`config.mk`:
```
export PLATFORM = ihp-sg13g2
export DESIGN_NAME = mult_datapath
export DESIGN_NICKNAME = d
export VERILOG_FILES = /design/src/rtl/mult_datapath.sv
export SDC_FILE = /design/constraint.sdc
export NUM_CORES = 1
export LEC_CHECK = 0
export ABC_AREA = 1
export ABC_CLOCK_PERIOD_IN_PS = 1800
export BUFFER_PORTS_ARGS = -buffer_cell sg13g2_buf_2
export CAP_MARGIN = 20
export CORE_MARGIN = 20
export CORE_UTILIZATION = 31
export CTS_BUF_LIST = sg13g2_buf_16
export CTS_CLUSTER_SIZE = 8
export DETAILED_ROUTE_END_ITERATION = 7
export PLACE_DENSITY = 0.51
export REMOVE_ABC_BUFFERS = 1
export SETUP_SLACK_MARGIN = 0.02
export SLEW_MARGIN = 25
export SYNTH_ARGS = -nofsm -noshare
export SYNTH_HDL_FRONTEND = slang
export SYNTH_SLANG_ARGS = --single-unit
export TNS_END_PERCENT = 10
```
`constraint.sdc`:
```
create_clock -name Clk -period 1.8 [get_ports Clk]
set_input_delay 0.54 -clock Clk [delete_from_list [all_inputs] [get_ports Clk]]
set_output_delay 0.54 -clock Clk [all_outputs]
set_load 0.005 [all_outputs]
```
`src/rtl/mult_datapath.sv`:
```
// mult_datapath: X:A:B register datapath for an 8x8 signed shift-add multiplier.
// The external controller sequences LoadB/goToB/Add/Sub/Shift; this block only
// holds the X (sign extension), A (upper byte) and B (multiplier/lower byte) state.
// Optional build macro MULT_SHIFTCNT_EN adds a saturating shift counter that drives Done;
// without it Done is tied low and no counter is built.
module mult_datapath (
    input  logic       Clk,
    input  logic       Reset,
    input  logic       LoadB,
    input  logic       goToB,
    input  logic       Add,
    input  logic       Sub,
    input  logic       Shift,
    input  logic [7:0] Switches,
    output logic [7:0] Aval,
    output logic [7:0] Bval,
    output logic       X,
    output logic       M,
    output logic       Done
);

    logic       x_q;
    logic [7:0] a_q;
    logic [7:0] b_q;
    logic [8:0] add_res;
    logic [8:0] sub_res;
    logic       do_shift;

    // 9-bit sign-extended sum/difference; the carry out of bit 8 is simply dropped
    always_comb begin
        add_res = {a_q[7], a_q} + {Switches[7], Switches};
        sub_res = {a_q[7], a_q} - {Switches[7], Switches};
    end

    // Shift takes effect only when no higher-priority control is asserted
    assign do_shift = Shift & ~LoadB & ~goToB & ~Sub & ~Add;

    // Datapath registers, one action per cycle in priority LoadB > goToB > Sub > Add > Shift
    always_ff @(posedge Clk or posedge Reset) begin
        if (Reset) begin
            x_q <= 1'b0;
            a_q <= 8'h00;
            b_q <= 8'h00;
        end else if (LoadB) begin
            x_q <= 1'b0;
            a_q <= 8'h00;
            b_q <= Switches;
        end else if (goToB) begin
            x_q <= 1'b0;
            a_q <= 8'h00;
        end else if (Sub) begin
            if (b_q[0]) {x_q, a_q} <= sub_res;
        end else if (Add) begin
            if (b_q[0]) {x_q, a_q} <= add_res;
        end else if (Shift) begin
            a_q <= {x_q, a_q[7:1]};
            b_q <= {a_q[0], b_q[7:1]};
        end
    end

`ifdef MULT_SHIFTCNT_EN
    logic [3:0] cnt_q;

    // Shift counter: cleared at the start of a multiply, saturates at 8
    always_ff @(posedge Clk or posedge Reset) begin
        if (Reset) begin
            cnt_q <= 4'd0;
        end else if (LoadB || goToB) begin
            cnt_q <= 4'd0;
        end else if (do_shift && (cnt_q != 4'd8)) begin
            cnt_q <= cnt_q + 4'd1;
        end
    end

    assign Done = (cnt_q == 4'd8);
`else
    logic unused_shift;
    assign unused_shift = do_shift;
    assign Done = 1'b0;
`endif

    assign Aval = a_q;
    assign Bval = b_q;
    assign X    = x_q;
    assign M    = b_q[0];

endmodule

```
# == Yosys cells after proc, flatten, opt, wreduce, memory -nomap -nowiden ==
# Index checks and enable logic that the tools add are counted.
# Widths: inputs -> output; s select.
# totals
output_inout_bits,19
word_cells,35
ff_bits,17
# classes
n_reduce_logical,7
n_eq_ne,5
addsub,2
mux,18
# op_table
cell,n
$mux 8,12
$add 8x8->9,1
$sub 8x8->9,1
$ne 4x3->1 const B,2
$mux 1,6
$ne 2x2->1 const B,3
$reduce_bool 5->1,1
$reduce_and 4->1,1
$reduce_bool 4->1,1
$reduce_and 3->1,1
$reduce_bool 3->1,1
$reduce_and 2->1,1
$reduce_bool 2->1,1

# == Longest topological paths before layout ==
# Gate-level depths: netlist of the first run.
# depth
ltp_word,6
depth_mapped,19

# == Worst setup path before layout of the first run ==
# Ideal clock, no wire load.
# synth_timing
path_kind,input port to flip-flop
from,in Switches[0]
to,"reg a_q[7], in the netlist Aval[7]"
n_path_buf,0
setup_slack_ns,0.195
path_stages,17
arrival_ns,1.486
path_cell_list,nand2_2 -> o21ai_1 -> nand2_1 -> nand2_2 -> nand2_2 -> nand2_2 -> nand2_1 -> nand2_2 -> nand2_2 -> nand2_2 -> nand2_1 -> nand3_1 -> nand2_1 -> nand2_2 -> nand3_1 -> nand2_1 -> nand2_1
# synth_via
elab_chain_len,6
elab_cells_between_ends,8
# synth_lines
element,line,source
start: declaration,14,"input logic [7:0] Switches,"
$add 8x8->9,31,"add_res = {a_q[7], a_q} + {Switches[7], Switches};"
$mux 8,54,"if (b_q[0]) {x_q, a_q} <= add_res;"
$mux 8,53,end else if (Add) begin
$mux 8 *,51,end else if (Sub) begin
$mux 8 *,48,end else if (goToB) begin
$mux 8 *,44,end else if (LoadB) begin
end signal: assignment,52,"if (b_q[0]) {x_q, a_q} <= sub_res;"
end signal: assignment,54,
end signal: assignment,56,"a_q <= {x_q, a_q[7:1]};"
end: declaration,23,logic [7:0] a_q;
# Every way passes the cells marked *; elsewhere a longest branch is shown, timed or not. The select of a mux whose other input is x is not followed.
# A chain may end at the register's enable or synchronous reset.

# == Worst setup path after layout of the first run ==
# Ends and elaborated chain as after synthesis.

==> results of run 1 <==
## logic make-up (layout without fill, tap and decap cells)
| logic type | Yosys count | in the layout |
|---|---|---|
| buf+inv | 37 | 85 |
| other cells | 1 | 1 |
| compound gates | 39 | 39 |
| flops | 17 | 17 |
| xor+xnor | 4 | 4 |
| simple gates | 118 | 118 |
## power groups by stage
stage / logic, W / clock network [W] / registers (W)
3_3_place_gp: 0.000214 / 0 / 0.000579
5_1_grt: 0.000241 / 0.000579 / 0.000580
2_1_floorplan: 0.000126 / 0 / 0.000577
4_1_cts: 0.000214 / 0.000561 / 0.000577
3_5_place_dp: 0.000212 / 0 / 0.000580
6_report: 0.000210 / 0.000550 / 0.000576
## cell type report
cell class,instances,area [µm²]
Fill cell,530,4730
Sequential cell,17,833
Clock buffer,5,227
Tie cell,1,7.26
Clock inverter,3,16.3
Timing Repair Buffer,49,414
Multi-Input combinational cell,161,1400
Inverter,28,176
## how the worst max path moves through the flow
stage                            from  endpoint  slack, ns  cells past startpoint
final                     Switches[0]   Aval[7]       0.19                     18
after global routing      Switches[0]   Aval[7]       0.03                     18
after CTS                 Switches[0]   Aval[7]       0.18                     18
after detailed placement  Switches[0]   Aval[7]       0.03                     18
after global placement    Switches[0]   Aval[7]       0.05                     18
after floorplan           Switches[0]   Aval[7]       0.19                     17
## cells in the final DEF (no fill, tap or decap), types with 2 or more instances in the layout
master | synthesis | routed
nand2_2 | 11 | 11
o21ai_1 | 30 | 30
inv_1 | 23 | 26
buf_2 | 1 | 32
xor2_1 | 2 | 2
nand3_1 | 27 | 27
xnor2_1 | 2 | 2
nand2b_1 | 9 | 9
buf_1 | 7 | 17
nand2_1 | 58 | 58
nor2_1 | 8 | 8
a21oi_1 | 5 | 5
dfrbpq_1 | 17 | 17
a22oi_1 | 2 | 2
inv_4 | 4 | 4
buf_16 | 1 | 5
a21o_1 | 2 | 2
## what timing repair did
item | 4_1_cts | 5_1_grt
hold endpoints to repair | 0 | 0
setup buffers | 0 | 1
setup endpoints to repair | 0 | 1
## per-stage QoR
| stage | hold WS [ns] | cell area (µm²) | utilization [%] | total power (W) |
|---|---|---|---|---|
| finish | 0.312 | 3070 | 39.4 | 0.00134 |
| global route | 0.332 | 3070 | 39.4 | 0.00140 |
| CTS | 0.318 | 3060 | 39.3 | 0.00135 |
| detailed placement | 0.312 | 2820 | 36.2 | 0.000792 |
| global placement | 0.312 | 2820 | 36.2 | 0.000793 |
| floorplan | 0.292 | 2410 | - | 0.000703 |
## sequential cells by signal, summed over array words and instances (netlist names)
register / flops
Aval: 8
Bval: 8
X: 1
## routing by layer
layer   vias up  share of wire (%)  routed length, µm  global-route usage (%)
Metal1      795                  -                  -                       -
Metal2      587                 51               2760                    10.4
Metal3        5                 49               2620                    8.33
Metal4        0               0.24                 13                       0
Metal5        -                  0                  0                       0
## worst register-to-register path, stage delays in order, from the launching register on
cell	delay, ns
dfrbpq_1	0.24
nand2_2	0.09
o21ai_1	0.12
nand2_1	0.10
nand2_2	0.04
nand2_2	0.05
nand2_2	0.04
nand2_1	0.07
nand2_2	0.04
nand2_2	0.05
nand2_2	0.03
nand2_1	0.08
nand3_1	0.07
nand2_1	0.07
nand2_2	0.03
nand3_1	0.07
nand2_1	0.04
nand2_1	0.04
==> impl_summary.txt, run 1 <==
----------------------------------------------------
[Critical path]
  Kind of end point of the critical path ... flip-flop
  CP Launch Type ... input port
  Sequence of cells on the critical path ... buf_2, nand2_2, o21ai_1, nand2_1, nand2_2, nand2_2, nand2_2, nand2_1, nand2_2, nand2_2, nand2_2, nand2_1, nand3_1, nand2_1, nand2_2, nand3_1, nand2_1, nand2_1
  Cell depth of the worst flop-to-flop path ... 17
  FF-to-FF setup slack ... 0.42 ns
  Category of cells accounting for the largest share of critical-path delay ... simple AND/OR/NAND/NOR gates
  Crit Reg-Reg Endpoint ... Aval[7]
  Maximum fanout count along the critical path ... 4
  CP Buf/Inv Count ... 1
  Largest stage delay, worst path ... 0.12 ns
  Data arrival, critical path ... 1.63 ns
  Critical-path top delay cell ... o21ai_1
  Data required time at the worst endpoint ... 1.82 ns
  Classification of the worst setup path ... in -> reg
  Dominant cell type by count on the critical path ... nand2_2
  Launching point of the worst reg2reg path ... Aval[0]

[Global routing]
  Overall track demand over capacity in global routing ... 4.63%
  Wire length of the first global-routing pass ... 8690 µm
  Antenna violations before repair ... 0
  Maximum number of pins on one net before global-route repair ... 9
  Overflow after GRT ... 0
  Number of global-route vias before repair ... 1516

[STA]
  Minimum clock period ... 1.61 ns
  Final total negative setup slack ... 0 ns
  Max-fanout violation count ... 0
  Period utilisation layout ... 89.4%
  Final setup vio count ... 0
  Maximum achievable frequency ... 0.622 GHz
  Post-route worst setup slack ... 0.192 ns
  Worst-margin pin slew ... 0.349 ns
  Tightest slew margin relative to the limit ... 86.1%
  Final clock skew ... 0.00112 ns
  Number of pins with negative max-slew slack in the final report ... 0
  Setup repair after global routing missed its margin ... false
  Final-report hold violation count ... 0

[Placed design]
  Routability cong. ... 0.510
  Total instance count after detailed placement ... 255
  Worst slack at placement ... 0.0332 ns
  HPWL Detailed ... 4400 µm
  Port Buffers ... 32

[Synth]
  Post-Syn Area ... 2520 µm²
  Warnings, synthesis ... 1
  Dominant cells by area after synthesis ... dfrbpq_1, nand2_1, o21ai_1
  Mean instance size in the synthesized netlist ... 11.7 µm²
  Synth Flop Type ... dfrbpq_1
  Gate count of the mapped netlist ... 216
  Simple-Gate Fraction of Synth Area ... 38.7%
  Portion of the post-synthesis area used by sequential elements ... 33.0%
  Parity-gate share of the synthesized area counting xor and xnor cells ... 2.30%
  Top cell types by occurrence after synthesis ... nand2_1, o21ai_1, nand3_1
  Main combinational cell family by area after synthesis ... simple AND/OR/NAND/NOR gates
  Proportion of netlist area held by the largest area contributor ... 33.0%
  Synthesized-area fraction occupied by ao, oa, aoi and oai cells ... 14.5%
  Post-synth top area cell ... dfrbpq_1
  Yosys cell types ... 24
  Multiplexer fraction of the synthesized cell area ... 0%
  Yosys reg bits ... 17
  Most numerous cell in the Yosys netlist ... nand2_1

[Cells and area]
  Share of cells above drive strength 1 ... 20.5%
  ANT cells ... 0
  Final std cells w/o fill ... 264
  Area delta synth->final ... 21.9%
  Number of nets in the finished design ... 278

[Outcome]
  Result of the run ... finished, final reports clean

[Die]
  Horizontal die dimension ... 130 µm
  Starting utilization of the core area ... 32.3%
  Area of the die ... 16900 µm²
  Die Span Y ... 130 µm
  Floorplan core area ... 7800 µm²
  Standard-cell row count ... 23
  Boundary Pins ... 34
  Well tap count ... 0

[Hold path]
  Capture endpoint of the worst hold path ... Bval[2]
  Worst hold path depth ... 2
  HP Start ... Bval[2]
  Type of the most critical hold path ... reg -> reg

[Power]
  Combinational share of power ... 15.7%
  Clk network pwr share ... 41.2%
  Power spent charging and discharging nets ... 0.000281 W
  Share of power burned in registers ... 43.1%
  Switching fraction of total power ... 21.1%
  Max rail drop VDD ... 0.00289 V
  Internal power summed over all cells ... 0.00105 W
  LEAKAGE ... 307 nW
  Pwr dens ... 435 nW/µm²

[Run]
  # Max-Cap Violations ... 0

[Detailed routing]
  Total via count after detailed routing ... 1387
  Vias per Instance ... 5.25
  Iter 0 DRT Violations ... 50
  Count of nets left with antenna violations after detail routing ... 0
  Routed wirelength normalized by instance count ... 20.4 µm
  Routed wire length ... 5390 µm
  Post-route DRC ... 0
  Drt pass-1 iters ... 4

[Clock network]
  Insertion delay of the later-clocked pin in the worst-skew pair ... 0.13 ns
  H-Tree Level Count ... 2
  Number of hold buffers added after cts ... 0
  Buffer type at the clock tree root ... buf_16
  CTS clock-pin slew for the worst setup and hold paths ... 0.02 ns
  Number of buffers created by CTS ... 5
  Clock sink total ... 17
  Buffer levels on the longest clock path ... 2
  CTS tree ... done
  Number of gates given a new drive strength after cts ... 0

----------------------------------------------------
Power figures use the tool's default switching activity.
==> inputs of run 2 (changes only) <==
==> constraint.sdc (replaced) <==
create_clock -name Clk -period 1.8 [get_ports Clk]
set_input_delay 0.09 -clock Clk [delete_from_list [all_inputs] [get_ports Clk]]
set_output_delay 0.09 -clock Clk [all_outputs]
set_load 0.005 [all_outputs]
==> impl_summary.txt, run 2 (synthesis gave the netlist of run 1 again) <==
----------------------------------------------------
[Outcome]
  Result of the run ... finished, final reports clean

[Clock network]
  CTS clock-pin slew for the worst setup and hold paths ... 0.02 ns
  Buffer levels on the longest clock path ... 2
  Buffer type at the clock tree root ... buf_16
  Insertion delay of the later-clocked pin in the worst-skew pair ... 0.13 ns
  H-Tree Level Count ... 2
  Number of hold buffers added after cts ... 0
  Number of gates given a new drive strength after cts ... 0
  Clock sink total ... 17
  Post-CTS setup-driven buffer insertion count ... 0
  Number of buffers created by CTS ... 5
  CTS tree ... done

[Cells and area]
  Area of combinational cells with multiple inputs ... 1400 µm²
  Area delta synth->final ... 19.6%
  Most frequent cells in the layout ... nand2_1, buf_2, o21ai_1, nand3_1, inv_1
  Commonest non-fill, non-tap cell in the layout ... nand2_1
  Share of cells above drive strength 1 ... 21.1%
  ANT cells ... 0
  Number of nets in the finished design ... 270
  Register area ... 833 µm²
  Filler cells ... 531

[Detailed routing]
  Drt pass-1 iters ... 4
  Routed wire length ... 5380 µm
  Post-route DRC ... 0
  Routed wirelength normalized by instance count ... 21.0 µm
  Iter 0 DRT Violations ... 52
  Vias per Instance ... 5.41
  Total via count after detailed routing ... 1386
  Count of nets left with antenna violations after detail routing ... 0

[Critical path]
  FF-to-FF setup slack ... 0.31 ns
  Data arrival, critical path ... 1.51 ns
  CP Launch Type ... flip-flop
  Data required time at the worst endpoint ... 1.82 ns
  Classification of the worst setup path ... reg -> reg
  Kind of end point of the critical path ... flip-flop
  Maximum fanout count along the critical path ... 4

[STA]
  Period utilisation layout ... 83.0%
  Final-report hold violation count ... 0
  Final clock skew ... 0.00143 ns
  Minimum clock period ... 1.49 ns
  Final setup vio count ... 0
  Worst-margin pin slew ... 0.397 ns
  Tightest slew margin relative to the limit ... 84.2%
  Setup repair after global routing missed its margin ... false
  Maximum achievable frequency ... 0.669 GHz
  Number of pins with negative max-slew slack in the final report ... 0
  Max-fanout violation count ... 0
  Final total negative setup slack ... 0 ns

[Die]
  Floorplan core area ... 7800 µm²
  Horizontal die dimension ... 130 µm
  Starting utilization of the core area ... 32.3%
  Standard-cell row count ... 23
  Area of the die ... 16900 µm²
  Boundary Pins ... 34
  Well tap count ... 0
  Die Span Y ... 130 µm

[Placed design]
  HPWL Detailed ... 4310 µm
  Routability cong. ... 0.515
  Port Buffers ... 32

[Global routing]
  Overflow after GRT ... 0
  Number of global-route vias before repair ... 1388
  Wire length of the first global-routing pass ... 8400 µm
  Overall track demand over capacity in global routing ... 4.50%
  Antenna violations before repair ... 0
  Maximum number of pins on one net before global-route repair ... 9

[Power]
  Post-layout power ... 0.00134 W
  LEAKAGE ... 312 nW
  Switching fraction of total power ... 21.4%
  Internal power summed over all cells ... 0.00105 W
  Clk network pwr share ... 41.6%
  Combinational share of power ... 15.4%
  Power spent charging and discharging nets ... 0.000286 W
  Share of power burned in registers ... 43.1%
  Max rail drop VDD ... 0.00385 V
  Pwr dens ... 444 nW/µm²

[Run]
  # Max-Cap Violations ... 0

[Hold path]
  Type of the most critical hold path ... in -> reg

----------------------------------------------------
[run 2: changes by cell type in the layout (fill, tap and decap cells not counted), sizes merged]
cell	change
buf	-8
[run 2: critical path, cell delays in order, from the launching register on]
cell	delay (ns)
dfrbpq_1	0.23
nand2_2	0.08
o21ai_1	0.13
nand2_1	0.13
nand2_2	0.05
nand2_2	0.06
nand2_2	0.04
nand2_1	0.09
nand2_2	0.05
nand2_2	0.06
nand2_2	0.04
nand2_1	0.08
nand3_1	0.07
nand2_1	0.07
nand2_2	0.03
nand3_1	0.07
nand2_1	0.04
nand2_1	0.04
[run 2: path summary, 6_finish.rpt]
| kind | from | cells after the start | endpoint |
|---|---|---|---|
| max | Aval[0] | 17 | Aval[7] |
| min | Switches[3] | 5 | Bval[3] |
| max reg2reg | Aval[0] | 17 | Aval[7] |
| min reg2reg | X | 2 | X |
| max in group asynchronous | Reset | 3 | Bval[4] |
| min in group asynchronous | Reset | 2 | Aval[5] |
[run 2: stage by stage]
stage | setup slack (ns) | instances | utilization (%) | hold slack, ns | cell area (µm²)
after floorplan | 0.489 | 207 | - | 0.250 | 2410
after global placement | 0.302 | 248 | 35.5 | 0.311 | 2770
after detailed placement | 0.295 | 248 | 35.5 | 0.312 | 2770
after CTS | 0.288 | 256 | 38.6 | 0.234 | 3010
after global routing | 0.128 | 256 | 38.6 | 0.264 | 3010
final | 0.306 | 256 | 38.6 | 0.242 | 3010
[run 2: layout make-up]
class,count,share of cell area (%)
clock inverters,3,0.542
multi-input cells,161,46.4
inverters,28,5.84
clock buffers,5,7.53
flip-flops and latches,17,27.6
repair buffers,41,11.8
tie cells,1,0.241
[run 2: per-layer routing]
layer	wire length (µm)	vias to the layer above	track usage (%)
Metal5	0	-	0
Metal4	14	0	0
Metal3	2560	10	7.94
Metal2	2800	592	10.4
Metal1	-	784	-
[run 2: power by group through the flow]
stage,clock [W],combinational (W),sequential [W]
floorplan,0,0.000126,0.000577
global placement,0,0.000209,0.000579
detailed placement,0,0.000208,0.000580
CTS,0.000565,0.000209,0.000577
global route,0.000578,0.000234,0.000580
finish,0.000556,0.000205,0.000576
==> inputs of run 3 (changes only) <==
--- a/config.mk
+++ b/config.mk
@@ -5,8 +5,8 @@
 export SDC_FILE = /design/constraint.sdc
 export NUM_CORES = 1
 export LEC_CHECK = 0
-export ABC_AREA = 1
-export ABC_CLOCK_PERIOD_IN_PS = 1800
+export ABC_AREA = 0
+export ABC_CLOCK_PERIOD_IN_PS = 1300
 export BUFFER_PORTS_ARGS = -buffer_cell sg13g2_buf_2
 export CAP_MARGIN = 20
 export CORE_MARGIN = 20
@@ -14,7 +14,7 @@
 export CTS_BUF_LIST = sg13g2_buf_16
 export CTS_CLUSTER_SIZE = 8
 export DETAILED_ROUTE_END_ITERATION = 7
-export PLACE_DENSITY = 0.51
+export PLACE_DENSITY = 0.52
 export REMOVE_ABC_BUFFERS = 1
 export SETUP_SLACK_MARGIN = 0.02
 export SLEW_MARGIN = 25
==> constraint.sdc (replaced) <==
create_clock -name Clk -period 1.3 [get_ports Clk]
set_input_delay 0.065 -clock Clk [delete_from_list [all_inputs] [get_ports Clk]]
set_output_delay 0.065 -clock Clk [all_outputs]
set_load 0.005 [all_outputs]
==> impl_summary.txt, run 3 <==
----------------------------------------------------
[Die]
  Die Span Y ... 137 µm
  Horizontal die dimension ... 137 µm
  Standard-cell row count ... 24
  Starting utilization of the core area ... 33.4%
  Well tap count ... 0
  Boundary Pins ... 34
  Area of the die ... 18800 µm²
  Floorplan core area ... 8750 µm²

[Global routing]
  Overall track demand over capacity in global routing ... 5.09%
  Overflow after GRT ... 0
  Wire length of the first global-routing pass ... 10900 µm
  Antenna violations before repair ... 0
  Number of global-route vias before repair ... 1781
  Maximum number of pins on one net before global-route repair ... 9

[Critical path]
  CP Launch Type ... flip-flop
  Timing endpoint of the critical path ... Aval[7]
  Crit Reg-Reg Endpoint ... Aval[7]
  Cell depth of the worst flop-to-flop path ... 7
  FF-to-FF setup slack ... 0.006 ns
  Launching point of the worst reg2reg path ... Aval[2]
  Dominant cell type by count on the critical path ... a221oi_1
  Maximum fanout count along the critical path ... 5
  Classification of the worst setup path ... reg -> reg
  Sequence of cells on the critical path ... nand2b_1, o21ai_1, a221oi_1, a221oi_1, xnor2_1, a221oi_1, o21ai_1
  Largest stage delay, worst path ... 0.24 ns
  Kind of end point of the critical path ... flip-flop
  Data required time at the worst endpoint ... 1.31 ns
  Critical-path top delay cell ... a221oi_1
  Worst Setup SP ... Aval[2]
  Data arrival, critical path ... 1.30 ns

[STA]
  Setup repair after global routing missed its margin ... true
  Final-report hold violation count ... 0
  Number of pins with negative max-slew slack in the final report ... 0
  Worst-margin pin slew ... 0.234 ns
  Final setup vio count ... 0
  Period utilisation layout ... 99.6%
  Maximum achievable frequency ... 0.773 GHz
  Fin Hold WS ... 0.191 ns
  Minimum clock period ... 1.29 ns
  Max-fanout violation count ... 0
  Final total negative setup slack ... 0 ns
  Tightest slew margin relative to the limit ... 90.7%
  Final clock skew ... 0.00212 ns

[Synth]
  Post-synth top area cell ... dfrbpq_1
  Synth Flop Type ... dfrbpq_1
  Yosys reg bits ... 17
  Top cell types by occurrence after synthesis ... o21ai_1, nand2_1, a21oi_1
  Proportion of netlist area held by the largest area contributor ... 28.5%
  Gate count of the mapped netlist ... 229
  Warnings, synthesis ... 1
  Yosys cell types ... 32
  Mean instance size in the synthesized netlist ... 12.7 µm²
  Post-Syn Area ... 2920 µm²
  Portion of the post-synthesis area used by sequential elements ... 28.5%
  Dominant cells by area after synthesis ... dfrbpq_1, o21ai_1, nand2_1
  Most numerous cell in the Yosys netlist ... o21ai_1

[Detailed routing]
  Total via count after detailed routing ... 1728
  Vias per Instance ... 5.86
  Drt pass-1 iters ... 4
  Post-route DRC ... 0
  Routed wire length ... 7150 µm
  Count of nets left with antenna violations after detail routing ... 0
  Routed wirelength normalized by instance count ... 24.2 µm
  Iter 0 DRT Violations ... 76

[Cells and area]
  Most frequent cells in the layout ... buf_2, o21ai_1, buf_1, nand2_1, a21oi_1
  Final std cells w/o fill ... 295
  Post-route design area ... 3600 µm²
  ANT cells ... 0
  Commonest non-fill, non-tap cell in the layout ... buf_2
  Post-Route Utilization ... 41.2%
  Number of nets in the finished design ... 309
  Share of cells above drive strength 1 ... 18.0%
  Filler cells ... 591
  Area delta synth->final ... 23.4%

[Placed design]
  Port Buffers ... 32
  Routability cong. ... 0.506
  HPWL Detailed ... 5750 µm
  Total instance count after detailed placement ... 281
  Post-detailed-placement cell area ... 3300 µm²

[Outcome]
  Result of the run ... finished, final reports clean

[Power]
  Pwr dens ... 546 nW/µm²
  Max rail drop VDD ... 0.00477 V
  LEAKAGE ... 335 nW

[Run]
  # Max-Cap Violations ... 0

[Hold path]
  HP Start ... LoadB
  Type of the most critical hold path ... in -> reg

[Clock network]
  Number of buffers created by CTS ... 5
  Buffer type at the clock tree root ... buf_16
  Clock sink total ... 17
  Insertion delay of the later-clocked pin in the worst-skew pair ... 0.13 ns
  Number of hold buffers added after cts ... 0
  CTS tree ... done
  Buffer levels on the longest clock path ... 2
  CTS clock-pin slew for the worst setup and hold paths ... 0.02 ns
  H-Tree Level Count ... 2

----------------------------------------------------
==> run 3: cell types whose count changed in the layout (fill, tap and decap cells not counted), moves of 11 or more <==
cell	previous run	this run
buf_1	9	32
nand2_1	58	29
nor2b_1	1	14
nand2_2	11	0
a21oi_1	5	21
nand3_1	27	6
inv_1	26	9
==> run 3: timing repair <==
item / in CTS / in global routing
setup buffers: 1 / 5
gates resized for setup: 0 / 6
setup endpoints to repair: 1 / 6
pin swaps: 2 / 10
==> run 3: where the power goes <==
part           internal [W]  switching [W]
Sequential         0.000773      0.0000286
Combinational      0.000181       0.000209
Clock              0.000566       0.000209
==> run 3: how the worst min path moves through the flow <==
stage / to / slack, ns / cells past startpoint
after global routing: Bval[6] / 0.20 / 3
after floorplan: Bval[0] / 0.21 / 2
after global placement: Bval[1] / 0.28 / 2
after detailed placement: Bval[1] / 0.29 / 2
final: Bval[5] / 0.19 / 4
after CTS: Bval[6] / 0.18 / 3
==> run 3: cells by family after synthesis <==
family | after synthesis | synth area share (%)
flops | 17 | 28.5
simple gates | 107 | 32.2
compound gates | 68 | 22.8
other cells | 1 | 0.249
mux | 5 | 3.79
buf+inv | 19 | 6.46
xor+xnor | 12 | 5.97
==> run 3: cell type report <==
class                           count  area [µm²]  area share, %
Multi-Input combinational cell    192        1890           52.6
Sequential cell                    17         840           23.3
Timing Repair Buffer               71         586           16.3
Clock buffer                        5         227           6.29
Inverter                            6        32.7          0.906
Clock inverter                      3        16.3          0.453
Tie cell                            1        7.26          0.201
==> run 3: per-stage QoR <==
stage          power (W)  setup WS (ns)
3_5_place_dp     0.00119         0.0108
6_report         0.00197        0.00562
2_1_floorplan    0.00102        -0.0354
3_3_place_gp     0.00119         0.0271
4_1_cts          0.00197         0.0303
5_1_grt          0.00205        -0.0837
==> run 3: critical path, delay by kind of cell, from the launching register on <==
kind	cells	cell delay [ns]
xor gates and xnor gates	1	0.11
DFF	1	0.20
and+or+nand+nor	1	0.11
AOI/OAI and AO/OA	5	0.75
==> run 3: layer usage <==
layer	track usage [%]	routed length, µm
Metal3	8.59	3350
Metal2	12.2	3670
Metal4	0	123
Metal5	0	0
